File: src/rtl/nibble_serial_adder_ctrl.sv
// Multi-cycle WIDTH-bit adder that walks one 4-bit CLA slice across the operands, LS nibble first.
// Optional macro ADD_OVERFLOW_FLAG_EN adds a registered signed-overflow output ovf_o.

module cla_adder_4bit (
  input  logic [3:0] a_i,
  input  logic [3:0] b_i,
  input  logic       cin_i,
  output logic [3:0] sum_o,
  output logic       cout_o
);
  logic [3:0] w_p;
  logic [3:0] w_g;
  logic [4:0] w_c;

  assign w_p    = a_i ^ b_i;
  assign w_g    = a_i & b_i;
  assign w_c[0] = cin_i;
  assign w_c[1] = w_g[0] | (w_p[0] & w_c[0]);
  assign w_c[2] = w_g[1] | (w_p[1] & w_g[0]) | (w_p[1] & w_p[0] & w_c[0]);
  assign w_c[3] = w_g[2] | (w_p[2] & w_g[1]) | (w_p[2] & w_p[1] & w_g[0])
                | (w_p[2] & w_p[1] & w_p[0] & w_c[0]);
  assign w_c[4] = w_g[3] | (w_p[3] & w_g[2]) | (w_p[3] & w_p[2] & w_g[1])
                | (w_p[3] & w_p[2] & w_p[1] & w_g[0])
                | (w_p[3] & w_p[2] & w_p[1] & w_p[0] & w_c[0]);
  assign sum_o  = w_p ^ w_c[3:0];
  assign cout_o = w_c[4];
endmodule

// Handshakes: a transfer happens on a rising edge where valid and ready are both high;
// valid_o and the result stay stable until that edge, and ready_o is high only in IDLE.
module nibble_serial_adder_ctrl #(
  parameter int WIDTH = 32
) (
  input  logic             clk_i,
  input  logic             rst_i,
  input  logic             valid_i,
  output logic             ready_o,
  input  logic [WIDTH-1:0] a_i,
  input  logic [WIDTH-1:0] b_i,
  input  logic             cin_i,
  output logic             valid_o,
  input  logic             ready_i,
  output logic [WIDTH-1:0] sum_o,
  output logic             cout_o
`ifdef ADD_OVERFLOW_FLAG_EN
  ,
  output logic             ovf_o
`endif
);
  localparam int NIB   = WIDTH / 4;
  localparam int CNT_W = (NIB > 1) ? $clog2(NIB) : 1;
  localparam logic [CNT_W-1:0] LAST = CNT_W'(NIB - 1);

  if (((WIDTH % 4) != 0) || (WIDTH < 8)) begin : g_width_check
    $error("nibble_serial_adder_ctrl: WIDTH must be a multiple of 4 and >= 8");
  end

  typedef enum logic [1:0] {IDLE, RUN, DONE} state_t;

  state_t           r_state;
  state_t           w_next;
  logic [CNT_W-1:0] r_cnt;
  logic             r_carry;
  logic [WIDTH-1:0] r_a;
  logic [WIDTH-1:0] r_b;
  logic [WIDTH-1:0] r_sum;
  logic             r_cout;
  logic [3:0]       w_a_nib;
  logic [3:0]       w_b_nib;
  logic [3:0]       w_slice_sum;
  logic             w_slice_cout;
  logic             w_accept;
  logic             w_last;

  assign w_a_nib  = r_a[{r_cnt, 2'b00} +: 4];
  assign w_b_nib  = r_b[{r_cnt, 2'b00} +: 4];
  assign w_accept = (r_state == IDLE) && valid_i;
  assign w_last   = (r_state == RUN) && (r_cnt == LAST);

  cla_adder_4bit u_slice (
    .a_i    (w_a_nib),
    .b_i    (w_b_nib),
    .cin_i  (r_carry),
    .sum_o  (w_slice_sum),
    .cout_o (w_slice_cout)
  );

  always_ff @(posedge clk_i) begin
    if (rst_i) r_state <= IDLE;
    else       r_state <= w_next;
  end

  always_comb begin
    w_next  = r_state;
    ready_o = 1'b0;
    valid_o = 1'b0;
    case (r_state)
      IDLE: begin
        ready_o = 1'b1;
        if (valid_i) w_next = RUN;
      end
      RUN: begin
        if (r_cnt == LAST) w_next = DONE;
      end
      DONE: begin
        valid_o = 1'b1;
        if (ready_i) w_next = IDLE;
      end
      default: w_next = IDLE;
    endcase
  end

  always_ff @(posedge clk_i) begin
    if (rst_i) begin
      r_cnt   <= '0;
      r_carry <= 1'b0;
      r_a     <= '0;
      r_b     <= '0;
      r_sum   <= '0;
      r_cout  <= 1'b0;
    end else if (w_accept) begin
      r_a     <= a_i;
      r_b     <= b_i;
      r_carry <= cin_i;
      r_sum   <= '0;
      r_cnt   <= '0;
    end else if (r_state == RUN) begin
      r_sum[{r_cnt, 2'b00} +: 4] <= w_slice_sum;
      r_carry                    <= w_slice_cout;
      if (w_last) r_cout <= w_slice_cout;
      else        r_cnt  <= r_cnt + 1'b1;
    end
  end

  assign sum_o  = r_sum;
  assign cout_o = r_cout;

`ifdef ADD_OVERFLOW_FLAG_EN
  logic r_ovf;
  logic w_msb_cin;

  // Carry into the MSB is recovered from the top bit of the final nibble: a ^ b ^ sum.
  assign w_msb_cin = w_a_nib[3] ^ w_b_nib[3] ^ w_slice_sum[3];

  always_ff @(posedge clk_i) begin
    if (rst_i)       r_ovf <= 1'b0;
    else if (w_last) r_ovf <= w_msb_cin ^ w_slice_cout;
  end

  assign ovf_o = r_ovf;
`endif
endmodule

File: config.mk
export PLATFORM = asap7
export DESIGN_NAME = nibble_serial_adder_ctrl
export DESIGN_NICKNAME = d
export VERILOG_FILES = /design/src/rtl/nibble_serial_adder_ctrl.sv
export SDC_FILE = /design/constraint.sdc
export NUM_CORES = 1
export LEC_CHECK = 0
export BUFFER_PORTS_ARGS = -buffer_cell BUFx2_ASAP7_75t_R
export CAP_MARGIN = 20
export CORE_UTILIZATION = 35
export CORNER = BC
export CTS_BUF_LIST = BUFx16f_ASAP7_75t_R
export DETAILED_ROUTE_END_ITERATION = 16
export PLACE_DENSITY_LB_ADDON = 0.3
export SYNTH_ARGS = -nofsm -noshare
export SYNTH_HDL_FRONTEND = slang
export SYNTH_SLANG_ARGS = --single-unit
File: constraint.sdc
# times in ps, capacitances in fF
create_clock -name clk_i -period 346 [get_ports clk_i]
set_input_delay 69.2 -clock clk_i [delete_from_list [all_inputs] [get_ports clk_i]]
set_output_delay 69.2 -clock clk_i [all_outputs]
set_load 1 [all_outputs]
==> run summary, run 1 <==
• transition time of the tightest slew-check pin: 139.8 ps
• required time of the critical path: 374 ps
• cells along the critical path: BUFx3 -> OR2x2 -> INVx1 -> AO221x1 -> AOI211x1 -> INVx1 -> FAx1 -> INVx1 -> NAND2x1 -> OA33x2 -> AND4x1 -> MAJx2 -> XOR2x2 -> OA211x2
• adder-cell share of the synthesized area: 0.9485%
• cell type contributing the most total cell area after synthesis: DFFHQNx1_ASAP7_75t_R
• fraction of the mapped netlist area in simple logic gates: 19.90%
• Register Area: 30.05 um2
• Multi-input gate area: 34.96 um2
• Clock Path Buffers: 2
• placer's final routability congestion estimate: 0.5781
• length of the first detailed-routing pass in iterations: 3
• Tightest Hold Check Type: primary input to register
• unrepaired setup endpoints after global routing: no
• CTS clk-pin slew, worst paths: 10 ps
• horizontal die dimension: 16.21 um
• Critical Path Fanout Max: 13
• portion of synthesized cell area occupied by the leading cell type: 42.47%
• layout-stage area growth over the synthesis result: 18.27%
• post-CTS setup buffer count: 0
• total negative slack for setup checks: 0 ps
• Final Power: 1.156 mW
• Core ar.: 198.6 um2
• setup slack at placement: 2.076 ps
• DRC violation total after the first TritonRoute iteration: 134
• Placed Instances: 715
• dominant combinational cell family by area after synthesis: compound AO/OA/AOI/OAI gates
• Final ANT Viol Nets: 0
• number of rows created at floorplan: 52
• filler instances: 1008
• critical path data arrival time: 363 ps
• floorplan die height: 16.21 um
• worst setup margin: 10.91 ps
• Max Transition Viols Final: 0
• area of the die: 262.9 um2
• clock period minus final worst setup slack: 335.1 ps
• WHS: 42.94 ps
• power per cell area: 13820 nW/um2
• Most used DFF post-synth: DFFHQNx1_ASAP7_75t_R
• xor-xnor portion of the synthesized cell area: 1.155%
• final non-filler cell total: 730
• cell with the biggest individual delay on the critical path: DFFHQNx1_ASAP7_75t_R
• top cells by area in the synthesized netlist: DFFHQNx1_ASAP7_75t_R (42%), OA211x2_ASAP7_75t_R (17%), NAND2x1_ASAP7_75t_R (11%), AO21x1_ASAP7_75t_R (3.8%), BUFx2_ASAP7_75t_R (3.7%)
• CTS Hold Buffers Added: 0
• Setup crit start kind: register
• number of global-route vias before repair: 4853
• DP HPWL: 1212 um
• clock tree from TritonCTS: done
• total routing resource utilization after global routing: 7.402%
• total of warnings raised by yosys: 1
• mean area per synthesized cell: 0.1332 um2
• Clk Tree Root Cell: BUFx16f_ASAP7_75t_R
• total congestion overflow after global routing: 0
• Synth Cell Area: 70.71 um2
• Via Count: 5073
• number of nets in the layout: 693
• highest attainable clock frequency: 2.984 GHz
• register bit total from synthesis: 103
• Worst Setup Path Type: register to register
• Final Hold Vio Count: 0
• Max stage delay on crit path: 46 ps
• MaxCap Viol Count: 0
• detailed-route wire length: 1586 um
• most used cell, CP: INVx1_ASAP7_75t_R
• number of sinks handled by clock tree synthesis: 103
• per-cell routed wire length: 2.173 um
• leakage power: 54.52 nW
• latest clock arrival within the worst-skew pair: 40 ps
• Crit. End Element: register
• number of inserted diodes: 0
• Top Ports: 104
• launch instance of the worst min-delay path: rst_i
• number of DRC violations after detailed routing: 0
• result of the run: finished, final reports clean
• number of levels in the clock H-tree: 3
• async set or reset register ratio after synthesis: 0%
• CTS Buf Count: 9
• period utilisation layout: 96.85%
• share of layout cells above drive strength 1: 47.60%
• post-synth cell types: 34
• global-route wire length before repair: 2472 um
• sequential cell area fraction in the yosys report: 42.47%
• final worst clock skew: 5.115 ps
• Starting Density: 35.60%
• Syn Nets: 602
• max_slew headroom: 56.31%
• launching element of the worst setup path: r_cnt[0]$_SDFFE_PP0P_
• port buffer count: 103
• critical register-to-register path startpoint: r_cnt[0]$_SDFFE_PP0P_
• share of the synthesized area in compound gates (AO/OA/AOI/OAI): 27.36%
• DR vias/cell: 6.949
• final setup violation count: 0
• worst ir drop on vdd: 3.778 mV
• leading cell types in the layout, fill and taps excluded: OA211x2_ASAP7_75t_R (103), BUFx2_ASAP7_75t_R (103), DFFHQNx1_ASAP7_75t_R (102)
• largest net degree at the start of global routing: 69
• # resized after CTS: 0
• synthesized instance count: 531
where the power goes:
group / internal (mW) / switching [mW]
Combinational: 0.103 / 0.0980
Sequential: 0.484 / 0.0205
Clock: 0.268 / 0.181
Total: 0.856 / 0.300
cell usage after synthesis, drive strengths merged, types with 6 or more instances:
cell type  instances
AND2              23
AND3               7
AND4               6
AO21              31
BUF               43
DFFHQN           103
INV               54
NAND2             91
NOR2               8
OA211            103
OR2               12
OR3                6
critical path, delay by kind of cell (launching register included):
| family | cells | cell delay (ps) |
|---|---|---|
| AND/OR/NAND/NOR | 3 | 55 |
| AO/OA/AOI/OAI | 4 | 87 |
| flip-flops | 1 | 46 |
| adder cells (fa/ha/maj) | 2 | 40 |
| XOR/XNOR | 1 | 32 |
| buffers and inverters | 4 | 61 |
metrics by stage:
step	instance area [um2]	utilization (%)
after floorplan	70.71	-
after global placement	79.83	40.19
after detailed placement	79.83	40.19
after CTS	83.59	42.08
after global routing	83.63	42.10
final	83.63	42.10
sequential cells by signal, summed over array words and instances (netlist names):
register  flops
r_a          32
r_b          32
sum_o        32
r_cnt         3
r_state       2
cout_o        1
r_carry       1
cell type report:
type                    count  share of cell area [%]
clock buffers              10                   3.835
inverters                  54                   2.859
repair buffers            123                   11.28
well taps                 104                   3.626
flip-flops and latches    103                   35.93
clock inverters             5                  0.6625
multi-input cells         331                   41.81
layer usage:
layer	wire, um	vias up	track usage, %
M3	755	235	14.46
M6	0	0	0
M4	121	56	2.704
M2	651	2759	16.61
M7	0	-	0
M5	59	0	2.389
M1	-	2023	-
logic make-up (layout without fill, tap and decap cells):
group           after synthesis  in the layout
simple gates                158            158
xor+xnor                      5              5
buf+inv                      97            192
fa+ha+maj                     4              4
flops                       103            103
compound gates              164            164
worst paths after layout:
check                             to  slack (ps)  cells past startpoint
max reg2reg    sum_o[3]$_SDFFE_PP0P_          11                     14
max            sum_o[3]$_SDFFE_PP0P_          11                     14
min          r_state[0]$_SDFFE_PP0P_          43                      2
min reg2reg   sum_o[12]$_SDFFE_PP0P_          51                      2
Power figures use the tool's default switching activity.
==> inputs of run 2 (changes only) <==
- BUFFER_PORTS_ARGS: -buffer_cell BUFx2_ASAP7_75t_R -> default
- DONT_BUFFER_PORTS: default -> 1
==> run summary, run 2 (same netlist as run 1, synthesis figures left out) <==
• Top Ports: 104
• area of the die: 262.9 um2
• Setup crit start kind: register
• number of global-route vias before repair: 4399
• clock period minus final worst setup slack: 332.0 ps
• detailed-route wire length: 1554 um
• most used cell, CP: INVx1_ASAP7_75t_R
• WHS: 24.38 ps
• launch instance of the worst min-delay path: rst_i
• MaxCap Viol Count: 0
• M2 WL: 600 um
• port buffer count: 0
• Max Transition Viols Final: 0
• leading cell types in the layout, fill and taps excluded: OA211x2_ASAP7_75t_R (103), DFFHQNx1_ASAP7_75t_R (102), NAND2x1_ASAP7_75t_R (90)
• leakage power: 49.64 nW
• total negative slack for setup checks: 0 ps
• result of the run: finished, final reports clean
• Tightest Hold Check Type: primary input to register
• final std cell area, no fill: 76.92 um2
• worst ir drop on vdd: 5.032 mV
• number of sinks handled by clock tree synthesis: 103
• critical register-to-register path startpoint: r_cnt[0]$_SDFFE_PP0P_
• period utilisation layout: 95.96%
• cell with the biggest individual delay on the critical path: DFFHQNx2_ASAP7_75t_R
• number of levels in the clock H-tree: 3
• leading cell type in the layout, fill and taps excluded: OA211x2_ASAP7_75t_R
• CTS Buf Count: 9
• cells along the critical path: BUFx3 -> OR2x2 -> INVx1 -> AO221x1 -> AOI211x1 -> INVx1 -> FAx1 -> INVx1 -> NAND2x1 -> OA33x2 -> AND4x1 -> MAJx2 -> XOR2x2 -> OA211x2
• Critical Path Fanout Max: 11
• total congestion overflow after global routing: 0
• critical path data arrival time: 361 ps
• total routing resource utilization after global routing: 7.206%
• number of DRC violations after detailed routing: 0
• horizontal die dimension: 16.21 um
• clock tree from TritonCTS: done
• final worst clock skew: 4.342 ps
• per-cell routed wire length: 2.478 um
• Worst Setup Path Type: register to register
• transition time of the tightest slew-check pin: 131.2 ps
• Max stage delay on crit path: 48 ps
• Crit. End Element: register
• number of rows created at floorplan: 52
• Clk Tree Root Cell: BUFx16f_ASAP7_75t_R
• post-placement cell area: 72.11 um2
• DP HPWL: 1183 um
• layout-stage area growth over the synthesis result: 8.784%
• Core ar.: 198.6 um2
• launching element of the worst setup path: r_cnt[0]$_SDFFE_PP0P_
• CTS Hold Buffers Added: 0
• CTS clk-pin slew, worst paths: 13 ps
• required time of the critical path: 375 ps
• DR vias/cell: 7.394
• Clock Path Buffers: 2
• max_slew headroom: 59.01%
• floorplan die height: 16.21 um
• Via Count: 4636
• DRC violation total after the first TritonRoute iteration: 105
• power per cell area: 15190 nW/um2
• setup slack at placement: 0.8749 ps
• share of layout cells above drive strength 1: 37.09%
• Final Hold Vio Count: 0
• placer's final routability congestion estimate: 0.5630
• family with the most delay on the worst path: compound AO/OA/AOI/OAI gates
• Routed M4 length: 166 um
• largest net degree at the start of global routing: 69
• unrepaired setup endpoints after global routing: no
• number of inserted diodes: 0
• number of nets in the layout: 589
• global-route wire length before repair: 2363 um
• final setup violation count: 0
• highest attainable clock frequency: 3.012 GHz
• Starting Density: 35.60%
• Final Power: 1.168 mW
• crit path buf inv count: 4
• M3 routed WL: 679 um
• length of the first detailed-routing pass in iterations: 6
• latest clock arrival within the worst-skew pair: 39 ps
• Final ANT Viol Nets: 0
• worst setup margin: 13.96 ps
• filler instances: 954
[run 2: worst register-to-register path, stage delays in order (launching register included)]
cell	delay (ps)
DFFHQNx2_ASAP7_75t_R	48
BUFx3_ASAP7_75t_R	23
OR2x2_ASAP7_75t_R	19
INVx1_ASAP7_75t_R	9
AO221x1_ASAP7_75t_R	24
AOI211x1_ASAP7_75t_R	18
INVx1_ASAP7_75t_R	13
FAx1_ASAP7_75t_R	21
INVx1_ASAP7_75t_R	14
NAND2x1_ASAP7_75t_R	12
OA33x2_ASAP7_75t_R	21
AND4x1_ASAP7_75t_R	24
MAJx2_ASAP7_75t_R	19
XOR2x2_ASAP7_75t_R	32
OA211x2_ASAP7_75t_R	23
[run 2: where the power goes]
| group | switching [mW] | internal (mW) |
|---|---|---|
| logic | 0.0931 | 0.0913 |
| clock network | 0.201 | 0.278 |
| registers | 0.0203 | 0.484 |
| total | 0.315 | 0.853 |
[run 2: metal layers]
layer  part of all wire [%]  vias up  GRT usage [%]
M1                        -     1816              -
M2                       39     2501          15.53
M3                       44      259          13.06
M4                       11       60          3.690
M5                      6.9        0          3.320
M6                        0        0              0
M7                        0        -              0
[run 2: stage by stage]
stage               util (%)  cells
floorplan                  -    531
global placement       36.30    609
detailed placement     36.30    609
CTS                    38.58    625
global route           38.73    627
finish                 38.73    627
[run 2: path summary, 6_finish.rpt]
path | end | slack [ps] | depth (start not counted)
min | r_state[0]$_SDFFE_PP0P_ | 24 | 1
max | sum_o[7]$_SDFFE_PP0P_ | 14 | 14
max reg2reg | sum_o[7]$_SDFFE_PP0P_ | 14 | 14
min reg2reg | sum_o[12]$_SDFFE_PP0P_ | 52 | 2
[run 2: area by class of cell]
class	count	area (um2)	share of cell area [%]
sequential	103	30.05	39.06
inverter	54	2.377	3.089
tap	104	3.033	3.942
timing repair buffer	19	1.925	2.502
multi-input combinational	331	35.02	45.53
clock buffer	10	3.208	4.170
clock inverter	6	1.312	1.706
[run 2: what timing repair did]
item / 4_1_cts / 5_1_grt
setup endpoints to repair: 0 / 8
gates resized for setup: 0 / 4
setup buffers: 0 / 2
==> inputs of run 3 (changes only) <==
- clock period: 346 -> 326 ps (I/O delays scaled with it)
==> run summary, run 3 (same netlist as run 1, synthesis figures left out) <==
• final setup violation count: 0
• Top Ports: 104
• family with the most delay on the worst path: compound AO/OA/AOI/OAI gates
• floorplan die height: 16.21 um
• area of the die: 262.9 um2
• Critical Path Fanout Max: 8
• Setup crit start kind: register
• most used cell, CP: INVx1_ASAP7_75t_R
• core utilization of the finished layout: 39.27%
• detailed-route wire length: 1589 um
• DP HPWL: 1206 um
• global-route wire length before repair: 2386 um
• cells along the critical path: BUFx6f -> AND2x4 -> AO21x1 -> AO221x1 -> AOI211x1 -> INVx1 -> FAx1 -> INVx1 -> NAND2x1 -> OA33x2 -> AND4x1 -> MAJx2 -> XOR2x2 -> OA211x2
• setup slack at placement: -3.508 ps
• Clock Path Buffers: 2
• Max stage delay on crit path: 43 ps
• critical path data arrival time: 352 ps
• final std cell area, no fill: 78.00 um2
• Tightest Hold Check Type: primary input to register
• Final Hold Vio Count: 0
• final worst clock skew: 6.957 ps
• clock tree from TritonCTS: done
• layout-stage area growth over the synthesis result: 10.31%
• share of layout cells above drive strength 1: 38.96%
• number of global-route vias before repair: 4356
• max_slew headroom: 53.43%
• DR vias/cell: 7.269
• R2R Setup Slk: 1 ps
• CTS Buf Count: 9
• highest attainable clock frequency: 3.077 GHz
• Crit. End Element: register
• worst ir drop on vdd: 5.252 mV
• post-placement cell area: 72.91 um2
• Final ANT Viol Nets: 0
• power per cell area: 16040 nW/um2
• Starting Density: 35.60%
• clock period minus final worst setup slack: 325.0 ps
• number of levels in the clock H-tree: 3
• Worst Setup Path Type: register to register
• unrepaired setup endpoints after global routing: yes
• crit path buf inv count: 3
• latest clock arrival within the worst-skew pair: 41 ps
• length of the first detailed-routing pass in iterations: 4
• cell with the biggest individual delay on the critical path: DFFHQNx1_ASAP7_75t_R
• horizontal die dimension: 16.21 um
• number of inserted diodes: 0
• port buffer count: 0
• largest net degree at the start of global routing: 69
• worst setup margin: 1.010 ps
• MaxCap Viol Count: 0
• Max Transition Viols Final: 0
• number of DRC violations after detailed routing: 0
• number of sinks handled by clock tree synthesis: 103
• Via Count: 4674
• period utilisation layout: 99.69%
• leading cell types in the layout, fill and taps excluded: OA211x2_ASAP7_75t_R (103), DFFHQNx1_ASAP7_75t_R (103), NAND2x1_ASAP7_75t_R (90)
• CTS Hold Buffers Added: 0
• transition time of the tightest slew-check pin: 149.0 ps
• Core ar.: 198.6 um2
• DRC violation total after the first TritonRoute iteration: 113
• per-cell routed wire length: 2.471 um
• total routing resource utilization after global routing: 7.314%
• placer's final routability congestion estimate: 0.5692
• total congestion overflow after global routing: 0
• Clk Tree Root Cell: BUFx16f_ASAP7_75t_R
• number of nets in the layout: 605
• CTS clk-pin slew, worst paths: 10 ps
• required time of the critical path: 353 ps
• number of rows created at floorplan: 52
• result of the run: finished, final reports clean
• leakage power: 52.33 nW
-- run 3: layer usage --
metal	part of all wire (%)	up-vias	wire (um)	global-route usage (%)
M1	-	1849	-	-
M2	39	2529	625	15.63
M3	46	241	730	13.68
M4	9.1	55	145	3.675
M5	5.5	0	88	3.025
M6	0	0	0	0
M7	0	-	0	0
-- run 3: worst paths after layout --
| path | startpoint | endpoint | cells past startpoint |
|---|---|---|---|
| setup / recovery | r_cnt[1]$_SDFFE_PP0P_ | sum_o[23]$_SDFFE_PP0P_ | 14 |
| hold / removal | rst_i | r_state[1]$_SDFFE_PP0P_ | 1 |
| setup reg to reg | r_cnt[1]$_SDFFE_PP0P_ | sum_o[23]$_SDFFE_PP0P_ | 14 |
| hold reg to reg | sum_o[15]$_SDFFE_PP0P_ | sum_o[15]$_SDFFE_PP0P_ | 2 |
-- run 3: metrics by stage --
stage | hold WS [ps] | TNS [ps] | total power, mW | std cells
CTS | 18.74 | 0 | 1.252 | 634
global placement | 50.15 | 0 | 0.7415 | 616
floorplan | 48.42 | -40.88 | 0.7174 | 531
detailed placement | 50.22 | -22.17 | 0.7429 | 616
finish | 20.06 | 0 | 1.251 | 643
global route | 17.85 | -39.59 | 1.279 | 643
-- run 3: report_power, final --
part | switching, mW | leakage (nW) | internal, mW
Clock | 0.201 | 3.90 | 0.315
Combinational | 0.100 | 31.7 | 0.100
Sequential | 0.0213 | 16.7 | 0.514
Total | 0.323 | 52.3 | 0.928
-- run 3: what timing repair did --
item,4_1_cts,5_1_grt
resized for setup,0,2
endpoints found under the setup margin,7,8
pin swaps,1,1
setup buffers,2,9
-- run 3: area by class of cell --
type / instances / area, um2
multi-input combinational: 331 / 35.08
sequential: 103 / 30.03
inverter: 54 / 2.377
clock buffer: 11 / 3.528
fill: 982 / 120.6
tap: 104 / 3.033
clock inverter: 5 / 0.4228
timing repair buffer: 35 / 3.528
